<file path="config.mk">
export PLATFORM = ihp-sg13g2
export DESIGN_NAME = sram_1rw_arbiter
export DESIGN_NICKNAME = d
export VERILOG_FILES = /design/src/rtl/sram_arb_pkg.sv /design/src/rtl/sram_arb_rr2.sv /design/src/rtl/sram_1rw_arbiter.sv
export SDC_FILE = /design/constraint.sdc
export NUM_CORES = 1
export LEC_CHECK = 0
export ABC_AREA = 0
export BUFFER_PORTS_ARGS = -buffer_cell sg13g2_buf_2
export CAP_MARGIN = 20
export CORE_AREA = 20 20 194 197
export DETAILED_ROUTE_END_ITERATION = 6
export DIE_AREA = 0 0 214 217
export GPL_TIMING_DRIVEN = 0
export PLACE_DENSITY = 0.58
export SYNTH_ARGS = -nofsm -noshare
export SYNTH_HDL_FRONTEND = slang
export SYNTH_HIERARCHICAL = 1
export SYNTH_SLANG_ARGS = --single-unit
</file>
<file path="constraint.sdc">
create_clock -name clk -period 1.8 [get_ports clk]
set_input_delay 0.18 -clock clk [delete_from_list [all_inputs] [get_ports clk]]
set_output_delay 0.18 -clock clk [all_outputs]
set_load 0.02 [all_outputs]
</file>
<file path="src/rtl/sram_arb_pkg.sv">
// sram_arb_pkg: shared widths, arbiter state encoding and client request record
// Contents: BITS/WORD_DEPTH/ADDR_WIDTH defaults, arb_state_e, req_t {we, addr, wdata, wmask}
package sram_arb_pkg;
  localparam int BITS = 64;
  localparam int WORD_DEPTH = 16384;
  localparam int ADDR_WIDTH = 14;
  typedef enum logic [1:0] {ARB_RESET, ARB_INIT, ARB_RUN} arb_state_e;
  typedef struct packed {
    logic                  we;
    logic [ADDR_WIDTH-1:0] addr;
    logic [BITS-1:0]       wdata;
    logic [BITS-1:0]       wmask;
  } req_t;
endpackage

</file>
<file path="src/rtl/sram_arb_rr2.sv">
// sram_arb_rr2: two-way round-robin grant with a one-bit priority pointer
// Ports: clk, rst (sync, active high), valid[1:0] requests in, grant[1:0] one-hot grant out
module sram_arb_rr2 (
  input  logic       clk,
  input  logic       rst,
  input  logic [1:0] valid,
  output logic [1:0] grant
);
  logic ptr_q, ptr_d;
  always_comb begin
    grant = (valid == 2'b11) ? (ptr_q ? 2'b10 : 2'b01) : valid;
    ptr_d = |grant ? grant[0] : ptr_q;
  end
  always_ff @(posedge clk) begin
    if (rst) ptr_q <= 1'b0;
    else ptr_q <= ptr_d;
  end
endmodule

</file>
<file path="src/rtl/sram_1rw_arbiter.sv">
// sram_1rw_arbiter: shares one 1RW SRAM macro between two valid/ready clients with round-robin arbitration
// Ports: clk, rst (sync, active high); per client rN_valid/ready/we/addr/wdata/wmask and rN_rsp_valid/rsp_data;
//        init_done; macro pins sram_ce/we/addr/wd/wmask out, sram_rd (registered read data) in.
// Build option: define SRAM_ARB_INIT_EN to zero-fill the whole array after every reset.
module sram_1rw_arbiter
  import sram_arb_pkg::*;
#(
  parameter int BITS       = sram_arb_pkg::BITS,
  parameter int WORD_DEPTH = sram_arb_pkg::WORD_DEPTH,
  parameter int ADDR_WIDTH = sram_arb_pkg::ADDR_WIDTH
) (
  input  logic                  clk,
  input  logic                  rst,
  input  logic                  r0_valid,
  output logic                  r0_ready,
  input  logic                  r0_we,
  input  logic [ADDR_WIDTH-1:0] r0_addr,
  input  logic [BITS-1:0]       r0_wdata,
  input  logic [BITS-1:0]       r0_wmask,
  output logic                  r0_rsp_valid,
  output logic [BITS-1:0]       r0_rsp_data,
  input  logic                  r1_valid,
  output logic                  r1_ready,
  input  logic                  r1_we,
  input  logic [ADDR_WIDTH-1:0] r1_addr,
  input  logic [BITS-1:0]       r1_wdata,
  input  logic [BITS-1:0]       r1_wmask,
  output logic                  r1_rsp_valid,
  output logic [BITS-1:0]       r1_rsp_data,
  output logic                  init_done,
  output logic                  sram_ce,
  output logic                  sram_we,
  output logic [ADDR_WIDTH-1:0] sram_addr,
  output logic [BITS-1:0]       sram_wd,
  output logic [BITS-1:0]       sram_wmask,
  input  logic [BITS-1:0]       sram_rd
);
  arb_state_e state_q, state_d;
  req_t req0, req1, g;
  logic [1:0] valid, grant;
  logic active, ce;
  logic rsp_pending_q, rsp_pending_d, rsp_owner_q, rsp_owner_d;
  logic [ADDR_WIDTH-1:0] addr_q, addr_d;
`ifdef SRAM_ARB_INIT_EN
  logic [ADDR_WIDTH-1:0] cnt_q, cnt_d;
  logic init_busy;
`endif
  sram_arb_rr2 u_rr2 (.clk(clk), .rst(rst), .valid(valid), .grant(grant));
  always_comb begin
`ifdef SRAM_ARB_INIT_EN
    state_d = state_q == ARB_RESET ? ARB_INIT :
              (state_q == ARB_INIT && cnt_q == ADDR_WIDTH'(WORD_DEPTH - 1)) ? ARB_RUN : state_q;
    cnt_d = state_q == ARB_INIT ? cnt_q + 1'b1 : '0;
    init_busy = !rst && state_q == ARB_INIT;
    active = !rst && state_q == ARB_RUN;
`else
    // Without the sweep the array is usable from the first cycle out of reset.
    state_d = ARB_RUN;
    active = !rst && state_q != ARB_INIT;
`endif
    req0 = {r0_we, r0_addr, r0_wdata, r0_wmask};
    req1 = {r1_we, r1_addr, r1_wdata, r1_wmask};
    valid = active ? {r1_valid, r0_valid} : 2'b00;
    g = grant[1] ? req1 : req0;
    ce = |grant;
    sram_ce = ce;
    sram_we = ce & g.we;
    sram_wd = ce ? g.wdata : '0;
    sram_wmask = ce ? g.wmask : '0;
    sram_addr = rst ? '0 : ce ? g.addr : addr_q;
`ifdef SRAM_ARB_INIT_EN
    if (init_busy) begin
      sram_ce = 1'b1;
      sram_we = 1'b1;
      sram_wd = '0;
      sram_wmask = '1;
      sram_addr = cnt_q;
    end
`endif
    addr_d = sram_addr;
    rsp_pending_d = ce & ~g.we;
    rsp_owner_d = grant[1];
    r0_ready = grant[0];
    r1_ready = grant[1];
    r0_rsp_valid = !rst && rsp_pending_q && !rsp_owner_q;
    r1_rsp_valid = !rst && rsp_pending_q && rsp_owner_q;
    r0_rsp_data = sram_rd;
    r1_rsp_data = sram_rd;
    init_done = active;
  end
  always_ff @(posedge clk) begin
    if (rst) begin
      state_q <= ARB_RESET;
      addr_q <= '0;
      rsp_pending_q <= 1'b0;
      rsp_owner_q <= 1'b0;
    end else begin
      state_q <= state_d;
      addr_q <= addr_d;
      rsp_pending_q <= rsp_pending_d;
      rsp_owner_q <= rsp_owner_d;
    end
  end
`ifdef SRAM_ARB_INIT_EN
  always_ff @(posedge clk) begin
    if (rst) cnt_q <= '0;
    else cnt_q <= cnt_d;
  end
`endif
endmodule

</file>
==> results of run 1 <==
power by group through the flow:
stage / Sequential, mW / Clock [mW] / Combinational, mW
after floorplan: 0.553 / 0 / 0.577
after global placement: 0.554 / 0 / 1.15
after detailed placement: 0.555 / 0 / 1.18
after CTS: 0.551 / 0.330 / 1.20
after global routing: 0.552 / 0.350 / 1.29
final: 0.551 / 0.324 / 1.21
state kept, by name, summed over array words and instances (netlist names):
signal         flops
rsp_owner_q        1
rsp_pending_q      1
u_rr2/ptr_q        1
addr_q            14
area by class of cell:
type                       instances  area [µm²]
buffer                           166        1740
clock buffer                       5         118
clock inverter                     3        16.3
fill                            2096       18800
inverter                         131         713
multi-input combinational        215        2290
sequential                        17         833
tie                               17         123
timing repair buffer             607        5610
per-stage QoR:
step                      util [%]  worst slack [ns]  power (mW)
after global placement        35.7            -0.131        1.70
after global routing          37.9           0.00935        2.19
after floorplan                  -             0.153        1.13
after CTS                     37.5          0.000348        2.08
final                         37.9            0.0745        2.09
after detailed placement      36.6             -1.04        1.74
what timing repair did:
item / 4_1_cts / 5_1_grt
hold buffers: 0 / 0
resized for setup: 34 / 14
pin swaps: 2 / 2
endpoints found under the setup margin: 147 / 83
setup buffers: 1 / 5
cells in the final DEF (no fill, tap or decap), drive strengths merged:
master  synthesis  layout
buf           167     778
inv           131     134
a22oi         129     129
nor2           29      29
nand2b         17      17
dfrbpq         17      17
tiehi           2      17
mux2           14      14
o21ai          14      14
nor2b           5       5
and2            2       2
nor3            2       2
or2             1       1
and3            1       1
a21oi           1       1
Yosys cell counts:
cell type  count
tiehi          2
buf_2         15
nor2b_2        1
or2_1          1
a21oi_1        1
inv_1        131
dfrbpq_1      17
nor3_2         1
buf_1        137
and2_2         1
o21ai_1       14
buf_8          3
nor2_1        29
mux2_1        14
and2_1         1
buf_16        11
nand2b_1      17
buf_4          1
a22oi_1      129
nor2b_1        4
nor3_1         1
and3_1         1
worst max path at each step:
stage / startpoint / endpoint / slack [ns] / cells after the start
2_1_floorplan: rst / sram_wd[28] / 0.15 / 12
3_3_place_gp: rst / sram_wmask[36] / -0.13 / 12
3_5_place_dp: rst / sram_wmask[36] / -1.04 / 17
4_1_cts: rst / sram_wmask[61] / 0.0003 / 14
5_1_grt: rst / sram_wmask[36] / 0.009 / 16
6_report: rst / sram_wmask[36] / 0.07 / 16
routing by layer:
metal | track usage (%) | part of all wire (%) | vias to the layer above
Metal3 | 17.5 | 46 | 129
Metal2 | 24.7 | 51 | 2597
Metal4 | 0.319 | 2.6 | 0
Metal5 | 0 | 0 | -
Metal1 | - | - | 2851
cells by family (layout without fill, tap and decap cells):
kind of cell	after synthesis	in the layout	synth area share, %
DFF	17	17	15.0
buffers and inverters	298	912	43.8
other	2	17	0.262
muxes	14	14	4.58
and+or+nand+nor	57	57	8.67
AOI/OAI and AO/OA	144	144	27.7
==> impl_results.md, run 1 <==
* Tot GR Track Use at a little over a tenth
* WHS Endpoint: rsp_pending_q$_SDFF_PP0_
* Clock Tree Buf Depth at 2
* Initial DRC count at 210
* Peak VDD IR at 3.37 mV
* Reg power frac at 26.4%
* Antenna violations before repair at 0
* Syn Area/Cell at 10.4 µm²
* Die width at 214 µm
* # port buffers at between 500 and 600
* Final instance area at between 10000 and 15000 µm²
* Post-DR wirelength/cell at around 34 µm
* Fmax at about 0.58 GHz
* Largest net degree at the start of global routing at 9
* Final period utilization at around 96%
* Seq/Total Area, Yosys at 15.0%
* First-pass GRT wire length at 51700 µm
* Inst Count DP at around 1.1k
* Max-fanout violation count at 0
* Flip-flop and latch count after synthesis at 17
* Ports at ~630
* Placed inst area at ~11000 µm²
* Total grt overflow at 0
* Slew @ Worst Pin at between 0.2 and 0.25 ns
* CP Max Fanout at 8
* Flop-to-flop setup slack at around 0.6 ns
* Post-synthesis cell area at 5550 µm²
* Die area at about 46000 µm²
* P&R area growth vs syn at 106%
* Crit path time final at roughly 1.7 ns
* Worst path cell trace: buf_8 > buf_8 > buf_8 > nor2b_2 > and2_2 > nor2b_2 > buf_8 > nor2b_2 > buf_8 > buf_16 > buf_16 > buf_16 > buf_8 > a22oi_1 > inv_1 > buf_8
* Via count at ~5.6k
* Initial Util at between 10% and 20%
* Antenna cell count at 0
* Slowest CP cell: a22oi_1
* Core Region at about 30000 µm²
* Fraction of layout cells with a size suffix above 1 at between 50% and 60%
* Clk_skew at around 0.0014 ns
* Final ANT Viol Nets at 0
* Num CTS Buffers at 5
* Number of global-route vias before repair at 5677
* Min-delay src: rst
* Switching Share at between 30% and 40%
* Drt first pass iters at 5
* Critical Setup Path Class: in2out
* Slew margin rel. at approximately nine tenths
* Crit path DAT at approximately 1.6 ns
* Reg-to-reg endpoint: addr_q[8]$_SDFF_PP0_
* Hold WC Path Type: in2reg
* Slew Limit Fails at 0
* P_leak at between 1000 and 1500 nW
* WL final at between 30000 and 40000 µm
* Die H at 217 µm
* Pwr Density at around 180 nW/µm²
* Metal2 Routed Length at between 20000 and 25000 µm
* CTS tree: done
* Synth unique cells at 22
* Outcome: finished, final reports clean
* Worst hold slack at around 0.17 ns
* Worst r2r path cells at 8
* Metal4 WL at around 1000 µm
* Synth top area share at about a quarter
* Area leader, netlist: a22oi_1
* Reg-to-reg startpoint: u_rr2/ptr_q$_SDFFE_PP0P_
* Vias/cell at slightly below 5
* WP data required at 1.62 ns
* Clock power share at 15.5%
* Root Buffer: buf_8
* Fin cells at 1161
* Clock Latency Late Sink at approximately 0.14 ns
* Setup TNS at 0 ns
* Htree depth at 2
* WHS Path Cells at 2
* Type of origin of the critical path: primary input
* Gate Count Post-Synth at around 530
* Critical Path Max Stage Delay at 0.16 ns
* Int Pwr at 1.34 mW
* Crit path capture type: output port
* Top cell family by delay on the critical path: buffers and inverters
* Synth top area cells: a22oi_1, buf_1, dfrbpq_1
* Psw at 0.744 mW
* Combinational Power Share at 58.1%
* Metal3 wire length at ~18000 µm
* Routability cong. at roughly 0.74
* RSZ-0062 raised after global routing: false
* CTS sink count at 17
* Max_cap viols at 0
* Synth Warn # at 4
* Worst-path clk slew at about 0.030 ns
* Nets at around 1.5k
* Num tapcells at 0
* Crit path top cell by count: buf_8
* Residual DRC at 0
* Placement Rows at 46
* Fin. Hold Viols at 0
* Worst path bufs/invs at 11
* Detail Placement HPWL at between 30000 and 40000 µm
* Setup violations, final at 0
No activity file was read; power rests on OpenSTA's default activity.
==> inputs of run 2 (changes only) <==
Settings changed: GPL_TIMING_DRIVEN 0 to 1.
Clock period 1.8 ns to 1.7 ns, I/O delays scaled along.
==> impl_results.md, run 2 (same netlist as run 1, synthesis figures left out) <==
* Critical Path Start: r0_valid
* P&R area growth vs syn at 56.7%
* Flop-to-flop setup slack at roughly 0.45 ns
* First-pass GRT wire length at around 40000 µm
* Die H at about 220 µm
* Pwr Density at approximately 210 nW/µm²
* Fin. Hold Viols at 0
* Register area at 833 µm²
* CP Max Fanout at 8
* Htree depth at 2
* # port buffers at roughly 440
* Type of origin of the critical path: primary input
* CTS sink count at 17
* Final ANT Viol Nets at 0
* Worst-path clk slew at around 0.02 ns
* Slew @ Worst Pin at ~0.17 ns
* Num CTS Buffers at 5
* Slew Limit Fails at 0
* RSZ-0062 raised after global routing: false
* Core Region at 30200 µm²
* Initial Util at ~18%
* Final period utilization at between 90% and 100%
* Post-DR wirelength/cell at roughly 33 µm
* Largest register FFs at 14
* Largest reg by FF count: addr_q
* Slew margin rel. at 93.3%
* WHS Endpoint: rsp_pending_q$_SDFF_PP0_
* Tot GR Track Use at under 10%
* Die area at around 46000 µm²
* Top cell family by delay on the critical path: buffers and inverters
* WP data required at roughly 1.5 ns
* Initial DRC count at 158
* Via count at 4635
* FILL cells at approximately 2.1k
* Nets at around 1.3k
* Hold WC Path Type: in2reg
* P_leak at around 1400 nW
* Root Buffer: buf_8
* Overall Power at between 1.5 and 2 mW
* Worst path cell trace: buf_2 > nor2b_1 > nor2b_1 > nor2b_2 > buf_8 > buf_2 > buf_1 > a22oi_1 > inv_1 > buf_2
* Most common cell after layout, fill and taps aside: buf_2
* Min-delay src: r1_we
* Clock Tree Buf Depth at 2
* Detail Placement HPWL at about 27000 µm
* Reg-to-reg endpoint: addr_q[6]$_SDFF_PP0_
* Largest net degree at the start of global routing at 9
* Antenna cell count at 0
* Die width at between 200 and 250 µm
* WHS Path Cells at 3
* Worst r2r path cells at 8
* CTS tree: done
* Placed inst area at 8560 µm²
* Crit path time final at between 1.5 and 2 ns
* Worst path bufs/invs at 6
* Max-fanout violation count at 0
* Slowest CP cell: nor2b_2
* Setup TNS at 0 ns
* Critical Path Max Stage Delay at roughly 0.18 ns
* Fin cells at 901
* WL final at ~30000 µm
* Vias/cell at about 5.1
* Crit path DAT at between 1 and 1.5 ns
* Clock Latency Late Sink at 0.14 ns
* Antenna violations before repair at 0
* CP Depth at 10
* Number of global-route vias before repair at 4863
* Setup violations, final at 0
* Total grt overflow at 0
* Post-CTS Setup Inserts at 0
* Reg-to-reg startpoint: u_rr2/ptr_q$_SDFFE_PP0P_
* Post_cts resized at 0
* Placement Rows at 46
* Routability cong. at just under 0.7
* Inst Count DP at between 800 and 900
* Fmax at approximately 0.65 GHz
* CTS Hold Bufs at 0
* Crit path capture type: output port
* Fraction of layout cells with a size suffix above 1 at about half
* Crit path top cell by count: buf_2
* Peak VDD IR at approximately 5.3 mV
* Drt first pass iters at 4
* Footprint of the multi-input gates at between 2000 and 2500 µm²
* Most frequent cells in the layout: buf_2, inv_1, a22oi_1
* Residual DRC at 0
* Final instance area at roughly 8700 µm²
* Ports at between 600 and 700
* Max_cap viols at 0
* Num tapcells at 0
* Critical Setup Path Class: in2out
* Clk_skew at around 0.0019 ns
* Outcome: finished, final reports clean
==> run 2: cell types whose count changed in the layout (fill, tap and decap cells not counted), sizes merged <==
cell  previous run  this run
buf            778       518
==> run 2: stage by stage <==
step           hold slack (ns)  utilization, %  worst slack (ns)
3_5_place_dp             0.332            28.3             0.166
3_3_place_gp             0.340            28.3             0.178
6_report                 0.242            28.8             0.167
5_1_grt                  0.242            28.8            0.0334
4_1_cts                  0.237            28.8             0.152
2_1_floorplan            0.226               -            0.0730
==> run 2: worst max-delay path by stage <==
stage                           to  slack, ns
floorplan              sram_wd[28]       0.07
global placement    sram_wmask[38]       0.18
detailed placement  sram_wmask[38]       0.17
CTS                 sram_wmask[38]       0.15
global route           sram_wd[29]       0.03
finish              sram_wmask[38]       0.17
==> run 2: final cells by class <==
type	count	area share (%)
clock buffer	5	1.36
clock inverter	3	0.188
inverter	131	8.20
multi-input combinational	215	26.2
sequential	17	9.57
tie	17	1.42
timing repair buffer	513	53.1
==> run 2: layer usage <==
metal	wire (µm)	GRT usage, %	vias up
Metal1	-	-	2327
Metal2	12600	15.1	2160
Metal3	16300	15.7	132
Metal4	600	0.291	16
Metal5	392	0.348	-
==> run 2: report_power, final <==
part	internal (mW)	switching [mW]
clock network	0.221	0.114
registers	0.578	0.00554
logic	0.431	0.469
total	1.23	0.589
==> run 2: worst min-delay path: cells and delay by family <==
family	cells	cell delay, ns
buf+inv	1	0.06
compound gates	1	0.05
simple gates	1	0.06
==> inputs of run 3 (changes only) <==
Settings changed: CORE_AREA 20 20 194 197 to 20 20 195 198, DIE_AREA 0 0 214 217 to 0 0 215 218, PLACE_DENSITY 0.58 to 0.61, SYNTH_HIERARCHICAL 1 to default.
Clock period 1.7 ns to 1.49 ns, I/O delays scaled along.
==> impl_results.md, run 3 <==
* Crit path time final at between 1 and 1.5 ns
* Final instance area at between 9000 and 10000 µm²
* Fin. Hold Viols at 0
* Core Region at 30400 µm²
* CTS sink count at 17
* Seq/Total Area, Yosys at about an eighth
* Placement Rows at 46
* Placed inst area at roughly 9700 µm²
* Initial DRC count at 232
* # port buffers at 438
* Outcome: finished, final reports clean
* Commonest cells in the netlist: nand3_1, buf_1, inv_1
* Residual DRC at 0
* RSZ-0062 raised after global routing: false
* Syn Area/Cell at ~9.6 µm²
* Nets at between 1k and 1.5k
* WL final at 31000 µm
* Num CTS Buffers at 5
* Routability cong. at 0.659
* Antenna violations before repair at 0
* Final ANT Viol Nets at 0
* Flip-flop and latch count after synthesis at 17
* Num tapcells at 0
* Worst slack, placed at about 0.15 ns
* FILL cells at about 2.1k
* Ports at between 600 and 700
* Pwr Density at approximately 210 nW/µm²
* Die width at between 200 and 250 µm
* Number of global-route vias before repair at roughly 5.4k
* Setup violations, final at 0
* Slew margin rel. at between 80% and 90%
* Detail Placement HPWL at about 28000 µm
* Max-fanout violation count at 0
* Crit path DAT at 1.21 ns
* Clk_skew at approximately 0.0012 ns
* Gate Count Post-Synth at around 680
* Fmax at around 0.74 GHz
* Synth unique cells at 24
* Overall Power at 2.08 mW
* Worst r2r path cells at 4
* Type of origin of the critical path: flop
* Fraction of layout cells with a size suffix above 1 at about 44%
* Register area at ~830 µm²
* Synth Warn # at 1
* P&R area growth vs syn at 49.8%
* Top FF cell, synth: dfrbpq_1
* Most common cell after layout, fill and taps aside: buf_2
* Slew @ Worst Pin at 0.319 ns
* Post-DR wirelength/cell at 29.5 µm
* Cell with the most instances after synthesis: nand3_1
* Antenna cell count at 0
* Final core area utilization at roughly 32%
* Critical Setup Path Class: reg2out
* Setup TNS at 0 ns
* Worst-path clk slew at ~0.02 ns
* First-pass GRT wire length at between 40000 and 50000 µm
* Synth top area share at a little under a quarter
* Tot GR Track Use at between 8 and 9%
* Total grt overflow at 0
* Final period utilization at 91.0%
* Footprint of the multi-input gates at 3260 µm²
* Drt first pass iters at 4
* Initial Util at 21.6%
* Fin cells at 1052
* Clock Tree Buf Depth at 2
* Post-route setup slack at approximately 0.13 ns
* CTS tree: done
* Metal2 Routed Length at ~14000 µm
* Die area at 46900 µm²
* Die H at 218 µm
* WP data required at around 1.3 ns
* Via count at ~5.4k
* Worst hold slack at 0.200 ns
* Largest reg by FF count: addr_q
* Metal4 WL at approximately 750 µm
* WHS Path Cells at 2
* Htree depth at 2
* CP Max Fanout at 7
* Largest net degree at the start of global routing at 9
* Most frequent cells in the layout: buf_2, nand3_1, inv_1
* Synth top area cells: nand3_1, o21ai_1, buf_1
* P_leak at approximately 1300 nW
* Area leader, netlist: nand3_1
* Clock Latency Late Sink at 0.14 ns
* Max_cap viols at 0
* Inst Count DP at around 1.0k
* Vias/cell at 5.14
* Root Buffer: buf_8
* Hold WC Path Type: in2reg
* Metal3 wire length at between 15000 and 20000 µm
* Peak VDD IR at 14.5 mV
* Post-synthesis cell area at 6560 µm²
* Largest register FFs at 14
* Crit path capture type: output port
* Slew Limit Fails at 0
-- run 3: cell types whose count changed after synthesis, moves of 4 or more --
| cell | change |
|---|---|
| a22oi_1 | -129 |
| and4_1 | +8 |
| buf_16 | -10 |
| buf_4 | +11 |
| buf_8 | +13 |
| mux2_1 | -10 |
| nand2_1 | +12 |
| nand2b_1 | -17 |
| nand3_1 | +169 |
| nand3b_1 | +8 |
| nor2_1 | -27 |
| o21ai_1 | +115 |
| or2_1 | +4 |
-- run 3: path summary, 6_finish.rpt --
check                           startpoint                        to  slack, ns
setup / recovery  u_rr2.ptr_q$_SDFFE_PP0P_            sram_wmask[24]       0.13
hold / removal                         rst  u_rr2.ptr_q$_SDFFE_PP0P_       0.20
setup reg to reg  u_rr2.ptr_q$_SDFFE_PP0P_  rsp_pending_q$_SDFF_PP0_       0.59
hold reg to reg       addr_q[9]$_SDFF_PP0_      addr_q[9]$_SDFF_PP0_       0.32
-- run 3: critical path: stages, from the launching register on --
cell and delay, ns:
dfrbpq_1 0.18, nand2b_2 0.16, nand2_2 0.09, buf_8 0.10, buf_1 0.16, buf_1 0.19, o21ai_1 0.09, buf_2 0.11
-- run 3: kinds of logic (layout without fill, tap and decap cells) --
family	count (synthesis)	after routing	share of synthesized area, %
buffers and inverters	316	671	37.6
AND/OR/NAND/NOR	212	212	30.3
AO/OA/AOI/OAI	131	131	18.2
flip-flops	17	17	12.7
multiplexers	4	4	1.11
other	1	17	0.111
-- run 3: area by class of cell --
| class | count | share of cell area (%) |
|---|---|---|
| clock buffers | 5 | 1.20 |
| flip-flops and latches | 17 | 8.48 |
| inverters | 134 | 7.42 |
| clock inverters | 3 | 0.166 |
| tie cells | 17 | 1.26 |
| multi-input cells | 347 | 33.1 |
| repair buffers | 529 | 48.3 |
-- run 3: power breakdown --
part | switching, mW | internal, mW | total (mW)
clock network | 0.125 | 0.253 | 0.379
registers | 0.00608 | 0.658 | 0.665
logic | 0.558 | 0.475 | 1.03
total | 0.689 | 1.39 | 2.08
-- run 3: routing by layer --
metal	part of all wire (%)	global-route usage, %
Metal5	0	0
Metal2	46	16.7
Metal4	2.4	0.400
Metal3	52	15.4
-- run 3: repair_timing --
| item | 4_1_cts | 5_1_grt |
|---|---|---|
| setup buffers | 0 | 0 |
| setup endpoints to repair | 0 | 19 |
| hold buffers | 0 | 0 |
| resized for setup | 0 | 1 |
